$ cat src/rtl/serial_rx.sv
// 8N1 UART receiver: 2-FF synchronizer, mid-bit sampling, byte strobe and framing error flag.
// Define SERIAL_RX_PARITY_EN to receive 8E1 frames with even-parity checking.
module serial_rx #(
  parameter int unsigned BAUD_DIV = 10417,
  parameter int unsigned CNT_W    = $clog2(BAUD_DIV + 1)
) (
  input  logic       clk_in,
  input  logic       rst_in,
  input  logic       data_in,
  output logic [7:0] val_out,
  output logic       valid_out,
  output logic       frame_err_out,
  output logic       parity_err_out,
  output logic       busy_out
);

  localparam logic [CNT_W-1:0] HalfLoad = CNT_W'(BAUD_DIV / 2 - 1);
  localparam logic [CNT_W-1:0] BitLoad  = CNT_W'(BAUD_DIV - 1);

`ifdef SERIAL_RX_PARITY_EN
  typedef enum logic [2:0] {StIdle, StStart, StData, StStop, StWaitHi, StParity} state_e;
`else
  typedef enum logic [2:0] {StIdle, StStart, StData, StStop, StWaitHi} state_e;
`endif

  state_e           state_q;
  logic             sync_q;
  logic             rx_s;
  logic [CNT_W-1:0] cnt_q;
  logic [2:0]       bit_idx_q;
  logic [7:0]       shreg_q;
  logic             parity_ok;

`ifdef SERIAL_RX_PARITY_EN
  logic par_bit_q;
  logic par_err_q;
  assign parity_ok      = ~(^{shreg_q, par_bit_q});
  assign parity_err_out = par_err_q;
`else
  assign parity_ok      = 1'b1;
  assign parity_err_out = 1'b0;
`endif

  always_ff @(posedge clk_in or negedge rst_in) begin
    if (!rst_in) begin
      sync_q        <= 1'b1;
      rx_s          <= 1'b1;
      state_q       <= StIdle;
      cnt_q         <= '0;
      bit_idx_q     <= '0;
      shreg_q       <= '0;
      val_out       <= '0;
      valid_out     <= 1'b0;
      frame_err_out <= 1'b0;
      busy_out      <= 1'b0;
`ifdef SERIAL_RX_PARITY_EN
      par_bit_q     <= 1'b0;
      par_err_q     <= 1'b0;
`endif
    end else begin
      sync_q        <= data_in;
      rx_s          <= sync_q;
      valid_out     <= 1'b0;
      frame_err_out <= 1'b0;
`ifdef SERIAL_RX_PARITY_EN
      par_err_q     <= 1'b0;
`endif
      case (state_q)
        StIdle: begin
          if (!rx_s) begin
            state_q  <= StStart;
            cnt_q    <= HalfLoad;
            busy_out <= 1'b1;
          end
        end
        StStart: begin
          if (cnt_q == '0) begin
            // Line back high at mid-start means a glitch, not a frame
            if (!rx_s) begin
              state_q   <= StData;
              cnt_q     <= BitLoad;
              bit_idx_q <= '0;
            end else begin
              state_q  <= StIdle;
              busy_out <= 1'b0;
            end
          end else begin
            cnt_q <= cnt_q - CNT_W'(1);
          end
        end
        StData: begin
          if (cnt_q == '0) begin
            shreg_q <= {rx_s, shreg_q[7:1]};
            cnt_q   <= BitLoad;
            if (bit_idx_q == 3'd7) begin
`ifdef SERIAL_RX_PARITY_EN
              state_q <= StParity;
`else
              state_q <= StStop;
`endif
            end else begin
              bit_idx_q <= bit_idx_q + 3'd1;
            end
          end else begin
            cnt_q <= cnt_q - CNT_W'(1);
          end
        end
`ifdef SERIAL_RX_PARITY_EN
        StParity: begin
          if (cnt_q == '0) begin
            par_bit_q <= rx_s;
            cnt_q     <= BitLoad;
            state_q   <= StStop;
          end else begin
            cnt_q <= cnt_q - CNT_W'(1);
          end
        end
`endif
        StStop: begin
          if (cnt_q == '0) begin
            // Leave at mid-stop so a start bit with no idle gap is still caught
            if (rx_s) begin
              state_q  <= StIdle;
              busy_out <= 1'b0;
              if (parity_ok) begin
                val_out   <= shreg_q;
                valid_out <= 1'b1;
              end else begin
`ifdef SERIAL_RX_PARITY_EN
                par_err_q <= 1'b1;
`endif
              end
            end else begin
              frame_err_out <= 1'b1;
              state_q       <= StWaitHi;
            end
          end else begin
            cnt_q <= cnt_q - CNT_W'(1);
          end
        end
        StWaitHi: begin
          if (rx_s) begin
            state_q  <= StIdle;
            busy_out <= 1'b0;
          end
        end
        default: begin
          state_q  <= StIdle;
          busy_out <= 1'b0;
        end
      endcase
    end
  end

endmodule

$ cat config.mk
export PLATFORM = asap7
export DESIGN_NAME = serial_rx
export DESIGN_NICKNAME = d
export VERILOG_FILES = /design/src/rtl/serial_rx.sv
export SDC_FILE = /design/constraint.sdc
export NUM_CORES = 1
export LEC_CHECK = 0
export ABC_AREA = 1
export BUFFER_PORTS_ARGS = -buffer_cell BUFx2_ASAP7_75t_R
export CAP_MARGIN = 40
export CORE_MARGIN = 3
export CORE_UTILIZATION = 39
export CORNER = WC
export CTS_BUF_LIST = BUFx2_ASAP7_75t_R
export CTS_CLUSTER_SIZE = 40
export DETAILED_ROUTE_END_ITERATION = 10
export GPL_TIMING_DRIVEN = 0
export PLACE_DENSITY = 0.63
export SLEW_MARGIN = 20
export SYNTH_ARGS = -nofsm -noshare
export SYNTH_HDL_FRONTEND = slang
export SYNTH_SLANG_ARGS = --single-unit
export TNS_END_PERCENT = 100
$ cat constraint.sdc
# times in ps, capacitances in fF
create_clock -name clk_in -period 560 [get_ports clk_in]
set_input_delay 112 -clock clk_in [delete_from_list [all_inputs] [get_ports clk_in]]
set_output_delay 112 -clock clk_in [all_outputs]
set_load 0.5 [all_outputs]
Word-level counts from Yosys, hierarchy flattened:

Cells that the tools add are included.

* logic and storage cells: 70
* input port bits: 3
* register bits: 41
* output and inout port bits: 12

* reductions and logical operators: 11
* equal/unequal tests: 16
* bitwise gates (word level): 1
* add/subtract/negate cells: 2
* mux-type cells: 30

Operators with widths (count)
* 14-bit 2-to-1 mux: 5
* 14-bit one-hot mux with 4 select lines: 1
* 3-bit 2-to-1 mux: 11
* 2-bit inequality test, second input constant: 9
* 3-bit one-hot mux with 5 select lines: 1
* 14-bit logical NOT: 1
* 14-bit by 1-bit subtractor with 14-bit output, second input constant: 1
* 1-bit 2-to-1 mux: 9
* 3-bit by 2-bit == test with 1-bit output, second input constant: 2
* 3-bit == test, second input constant: 2
* 3-bit one-hot mux with 2 select lines: 1
* 3-bit AND reduction: 2
* 6-bit AND reduction: 1
* 5-bit AND reduction: 1
* 1-bit one-hot mux with 4 select lines: 1
* 4-bit AND reduction: 1
* 4-bit nonzero test: 1
* 3-bit by 1-bit adder with 3-bit output, second input constant: 1
* 3-bit by 1-bit == test with 1-bit output, second input constant: 1
* 3-bit logical NOT: 1
* 3-bit inequality test, second input constant: 1
* 2-bit 2-to-1 mux: 1
* 2-bit by 1-bit inequality test with 1-bit output, second input constant: 1
* 2-bit AND reduction: 1
* 3 further kinds: 3

Depth between registers and ports, before layout:

Gate-level depths: netlist (run 1).

* depth in word-level cells: 4
* mapped depth: 9
* gate-level depth less buffers: 8

Worst setup path before layout (run 1):

No wires, ideal clock.

* kind: flip-flop to flip-flop
* start point: reg cnt_q[0]
* end point: reg cnt_q[11]
* data arrival time: 436.0 ps
* library setup time: 36.8 ps
* clock period less this slack: 472.8 ps
* path buffers: 2
* setup slack: 87.2 ps
* cell stages (with the launch flop): 10
* data required time: 523.2 ps
* path through: DFFASRHQNx1 > NAND2x2 > NOR2x2 > NAND2x2 > NOR2x1 > BUFx3 > AOI21x1 > BUFx6f > NAND2x2 > OAI21x1

* longest elaborated chain between the ends: 3
* elaborated cells between the ends (all ways): 9
* classes of those cells: 1 x add/sub; 2 x eq/ne; 4 x mux; 2 x reduce/logical

Ends and longest elaborated chain
* start, declared: RTL line 29 `logic [CNT_W-1:0] cnt_q;`
* start signal, assigned: RTL line 72 `cnt_q <= HalfLoad;`
* start signal, assigned: RTL line 81 `cnt_q <= BitLoad;`
* start signal, assigned: RTL line 88 `cnt_q <= cnt_q - CNT_W'(1);`
* 14-bit by 1-bit subtractor with 14-bit output or 14-bit logical NOT (tied branches)
* 14-bit 2-to-1 mux, or another cell as far along: RTL line 120 `if (cnt_q == '0) begin`
* 14-bit one-hot mux with 4 select lines or 4-bit AND reduction (tied branches)

Parallel ways exist; a longest one is shown, timed or not. The select of a mux whose other input is x is not followed.
A chain may end at the register's enable or synchronous reset.

Worst setup path in the final report (run 1):

* start point: reg cnt_q[0]
* end point: reg cnt_q[10]

Same word-level chain as after synthesis.

==> results of run 1 <==
how the worst min path moves through the flow:
stage	slack, ps	cells after the start	end	start
floorplan	67	1	rx_s	sync_q
global placement	68	1	rx_s	sync_q
detailed placement	69	1	rx_s	sync_q
CTS	19	1	sync_q	data_in
global route	14	1	sync_q	data_in
finish	23	1	sync_q	data_in
power by group through the flow:
stage	logic (mW)	registers (mW)	clock network (mW)
3_5_place_dp	0.00432	0.0431	0
3_3_place_gp	0.00428	0.0431	0
5_1_grt	0.00478	0.0417	0.0343
6_report	0.00433	0.0416	0.0311
2_1_floorplan	0.00268	0.0431	0
4_1_cts	0.00433	0.0417	0.0320
metrics by stage:
step	util	total power [mW]
2_1_floorplan	-	0.0458
3_3_place_gp	0.470	0.0474
3_5_place_dp	0.470	0.0474
4_1_cts	0.477	0.0780
5_1_grt	0.477	0.0808
6_report	0.477	0.0771
registers in the layout (all words and copies together) (netlist names), 3 cells and up:
signal	cells
bit_idx_q	3
cnt_q	14
state_q	3
shreg_q	8
val_out	8
layer usage:
layer,GRT usage,wire length (um)
M2,0.0679,235
M3,0.0579,265
M4,0.0115,36
M5,0.00591,6
M6,0,0
M7,0,0
layout make-up:
| cell class | instances | area share |
|---|---|---|
| Tap cell | 66 | 0.0485 |
| Tie cell | 42 | 0.0463 |
| Multi-Input combinational cell | 167 | 0.418 |
| Timing Repair Buffer | 13 | 0.0242 |
| Clock inverter | 2 | 0.00294 |
| Sequential cell | 41 | 0.391 |
| Clock buffer | 6 | 0.0110 |
| Buffer | 5 | 0.0118 |
| Inverter | 41 | 0.0459 |
layout by cell type (no fill, tap or decap), types with 2 or more instances in the layout:
| cell type | n |
|---|---|
| AND2x2 | 14 |
| AND3x1 | 8 |
| AO21x1 | 21 |
| AOI21x1 | 14 |
| BUFx2 | 20 |
| BUFx3 | 3 |
| DFFASRHQNx1 | 41 |
| INVx1 | 39 |
| INVx2 | 4 |
| NAND2x1 | 25 |
| NAND2x2 | 3 |
| NOR2x1 | 34 |
| OA21x2 | 2 |
| OAI21x1 | 27 |
| OR2x2 | 6 |
| OR3x1 | 4 |
| TIEHIx1 | 41 |
| XNOR2x2 | 2 |
| XOR2x2 | 3 |
cells by family (layout without fill, tap and decap cells):
kind of cell	count (synthesis)	count (layout)	synth area share
compound gates	64	64	0.198
buf+inv	46	67	0.0663
xor+xnor	5	5	0.0232
flops	41	41	0.450
other cells	2	42	0.00253
simple gates	98	98	0.260
==> impl_metrics.ini, run 1 <==
[synthesis]
syn_inst = 256
yosysTopAreaCell = DFFASRHQNx1
synth_area_per_cell_sq_um = 0.135
ys.flop_type = DFFASRHQNx1
synth-seq-cells = 41
ys_async_sr_fraction = 1.00
synth_top_area_frac = 0.450
ys_seq_area_frac = 0.450
netlist-cell-type-count = 25
syn-cell-area_sq_um = 34.5
yosysMostFrequentCell = DFFASRHQNx1
ys_warn_count = 1
synthTopCellsByCount = DFFASRHQNx1 (41), INVx1 (39), NOR2x1 (34)
synth_area_leaders = DFFASRHQNx1 (45%), OAI21x1 (9.1%), NOR2x1 (8.6%), NAND2x1 (6.3%), AO21x1 (5.3%)

[clock_tree]
cts.sinks = 41
ctsLongestPathBuffers = 2
cts_buffers = 5
cts-root-buf = BUFx2
post_cts_resize_count = 0
ctsHoldBuffers = 0
clk_latency_ps = 81
htreeDepth = 2
cts_post_setup_buffers_inserted = 0
path_clk_slew_ps = 57
cts_tree = built

[floorplanning]
rows = 33
die-area_sq_um = 237
initial_core_util = 0.415
core_sq_um = 83.2
io_pins = 15
die_h_um = 15.4
die_w_um = 15.4

[sta]
tightest_slew_ps = 194
hold_ws_ps = 23.3
rsz0062_at_grt = no
post-route-period-util = 0.933
fmax_ghz = 1.91
finalSetupViolations = 0
slew_headroom = 0.394
worst_slack_ps = 37.4
finalHoldViolCount = 0
clock_skew_ps = 9.15
setup_tns_ps = 0
drv_slew = 0
finalCriticalPeriod_ps = 523

[layout]
fin_nets = 319
multi_input_area_sq_um = 16.6
drive_gt1_frac = 0.186
fin_area_sq_um = 39.7
area_growth_syn_to_layout_pct = 15.0
fin_cells = 383
fillers = 461
antenna_cells = 0
register_area_sq_um = 15.5

[route]
num_vias = 2104
first_pass_iters = 3
viasPerCell = 5.49
drc = 0
first_iter_violations = 22
avgRoutedWirePerCell_um = 1.42
drt_wl_total_um = 544
postRouteAntennaNets = 0

[power]
combPwrFrac = 0.056
peakVddDrop_mv = 0.843
p_switching_mw = 0.0254
power.share.sequential = 0.540
internal-power_mw = 0.0513
p_leak_nw = 448
sw_frac_of_total = 0.329
p_per_area_mw_per_mm2 = 1940
clockPowerShare = 0.404

[critical_path]
max_stage_delay_ps = 131
slowest_stage = DFFASRHQNx1
cp-start-kind = register
crit_start = cnt_q[0]
path_max_fanout = 10
cp_cell_sequence = NAND2x2 -> NOR2x2 -> NAND2x2 -> NOR2x1 -> BUFx3 -> AOI21x1 -> BUFx6f -> NOR2x1 -> AOI21x1
r2r_start = cnt_q[0]
cp-end-kind = register
critical-path-top-delay-family = simple AND/OR/NAND/NOR gates
worst-path-buf-inv = 2
rr_endpoint = cnt_q[10]
crit_arrival_ps = 577
crit_type = register to register
cp.depth = 9
required_ps = 614
reg2reg_depth = 9
crit_path_end = cnt_q[10]
r2r_setup_slack_ps = 37

[global_routing]
grt_pass1_vias = 2064
grt_pass1_wl_um = 955
grt_max_degree = 42
grt.total_usage = 0.0296
grt_remaining_overflow = 0

[flow_run]
cap_violations = 0

[outcome]
outcome = finished, final reports clean

[placement]
place.gp.congestion = 0.529
dp_cells = 375
placed_area_sq_um = 39.1
dp.final_hpwl_um = 420
dp_slack_ps = 37.7
io_buffers = 13

[hold_path]
hold_class = primary input to register
(Power assumes the default switching activity.)
==> run 2: changes to the inputs <==
==> constraint.sdc (replaced) <==
# times in ps, capacitances in fF
create_clock -name clk_in -period 560 [get_ports clk_in]
set_input_delay 0 -clock clk_in [delete_from_list [all_inputs] [get_ports clk_in]]
set_output_delay 0 -clock clk_in [all_outputs]
set_load 0.5 [all_outputs]
==> run 2 against run 1 <==
  * Combinational power up 21%
  * Non-clock buffer count increased by 8
  * Worst hold slack worse by 23 ps
  * Critical path depth did not move
  * Clock power barely moved
  * Routed wire length up 1.5%
  * Cell count rose by 2.1%
  * Count of clock-buffer cells in the layout stayed put
  * Register-to-register slack hardly changed
  * First-iteration DRC count increased by 4.5%
  * Maximum frequency hardly changed
  * Critical path type unchanged
  * Largest cell class unchanged
==> impl_metrics.ini, run 2 (synthesized netlist as in run 1, its figures left out) <==
[placement]
dp_cells = 375
place.gp.congestion = 0.529
io_buffers = 13
dp.final_hpwl_um = 420

[route]
avgRoutedWirePerCell_um = 1.41
wl_m4_um = 36
drc = 0
first_pass_iters = 3
wl_m2_um = 237
viasPerCell = 5.50
wl_m3_um = 272
drt_wl_total_um = 552
num_vias = 2149
postRouteAntennaNets = 0
first_iter_violations = 23

[floorplanning]
rows = 33
core_sq_um = 83.2
io_pins = 15
die_w_um = 15.4
die-area_sq_um = 237
initial_core_util = 0.415
die_h_um = 15.4

[layout]
area_growth_syn_to_layout_pct = 16.9
mostFrequentLayoutCells = DFFASRHQNx1 (41), TIEHIx1 (41), INVx1 (39), NOR2x1 (34)
fillers = 455
fin_cells = 391
regMostFlops = cnt_q
multi_input_area_sq_um = 16.6
fin_nets = 327
drive_gt1_frac = 0.206
top_regs = cnt_q: 14 flops, shreg_q: 8 flops, val_out: 8 flops
register_area_sq_um = 15.5
antenna_cells = 0
largest_reg_flops = 14

[clock_tree]
cts_tree = built
path_clk_slew_ps = 58
htreeDepth = 2
clk_latency_ps = 81
cts.sinks = 41
ctsLongestPathBuffers = 2
cts_post_setup_buffers_inserted = 0
cts_buffers = 5
cts-root-buf = BUFx2

[sta]
finalHoldViolCount = 0
setup_tns_ps = 0
drv_slew = 0
fmax_ghz = 1.91
finalCriticalPeriod_ps = 523
clock_skew_ps = 9.12
post-route-period-util = 0.933
rsz0062_at_grt = no
finalSetupViolations = 0
slew_headroom = 0.641
tightest_slew_ps = 115

[outcome]
outcome = finished, final reports clean

[power]
combPwrFrac = 0.067
clockPowerShare = 0.399
sw_frac_of_total = 0.328
p_per_area_mw_per_mm2 = 1930
p_leak_nw = 458
internal-power_mw = 0.0519
p_switching_mw = 0.0256
peakVddDrop_mv = 0.846
p_total_mw = 0.0780
power.share.sequential = 0.534

[critical_path]
crit_arrival_ps = 577
cp-end-kind = register
crit_type = register to register
required_ps = 614
path_max_fanout = 10
r2r_setup_slack_ps = 37
cp-start-kind = register

[global_routing]
grt.total_usage = 0.0300
grt_remaining_overflow = 0
grt_pass1_vias = 2100
grt_pass1_wl_um = 971
grt_max_degree = 42

[hold_path]
hold_class = primary input to async pin

[flow_run]
cap_violations = 0
-- run 2: per-layer routing --
metal	global-route usage	vias to the layer above	part of all wire
M7	0	-	0
M6	0	0	0
M5	0.00591	0	0.011
M4	0.0115	10	0.065
M3	0.0588	61	0.49
M2	0.0689	1185	0.43
M1	-	893	-
-- run 2: power by group through the flow --
stage | logic (mW) | registers [mW] | clock network [mW]
2_1_floorplan | 0.00268 | 0.0431 | 0
6_report | 0.00522 | 0.0416 | 0.0311
3_5_place_dp | 0.00432 | 0.0431 | 0
3_3_place_gp | 0.00428 | 0.0431 | 0
5_1_grt | 0.00570 | 0.0417 | 0.0343
4_1_cts | 0.00520 | 0.0416 | 0.0320
-- run 2: per-stage QoR --
stage          area (sq um)  utilization  setup slack (ps)  hold WS [ps]
2_1_floorplan          36.3            -              87.2         -42.8
3_3_place_gp           39.1        0.470              41.0          6.77
3_5_place_dp           39.1        0.470              37.7          6.96
4_1_cts                40.4        0.485              31.3          1.21
5_1_grt                40.4        0.485              6.93          2.70
6_report               40.4        0.485              37.4         0.379
-- run 2: final cells by class --
class	instances	area share
tie cells	42	0.0455
inverters	41	0.0452
repair buffers	21	0.0401
clock inverters	2	0.00289
flip-flops and latches	41	0.385
plain buffers	5	0.0116
multi-input cells	167	0.411
clock buffers	6	0.0108
well taps	66	0.0477
-- run 2: path summary, 6_finish.rpt --
check | start | end | cells after the start
setup / recovery | cnt_q[0] | cnt_q[10] | 9
hold reg to reg | sync_q | rx_s | 1
min in group clk_in | data_in | sync_q | 5
max in group asynchronous | rst_in | sync_q | 5
setup reg to reg | cnt_q[0] | cnt_q[10] | 9
hold / removal | rst_in | val_out[4] | 5
-- run 2: worst max-delay path, stage by stage (launching register included) --
cell and delay, ps:
DFFASRHQNx1 131, NAND2x2 41, NOR2x2 40, NAND2x2 42, NOR2x1 30, BUFx3 47
AOI21x1 61, BUFx6f 57, NOR2x1 23, AOI21x1 20
-- run 2: repair_timing --
item | CTS | global route
hold endpoints to repair | 42 | 0
hold buffers | 8 | 0
setup endpoints to repair | 0 | 0
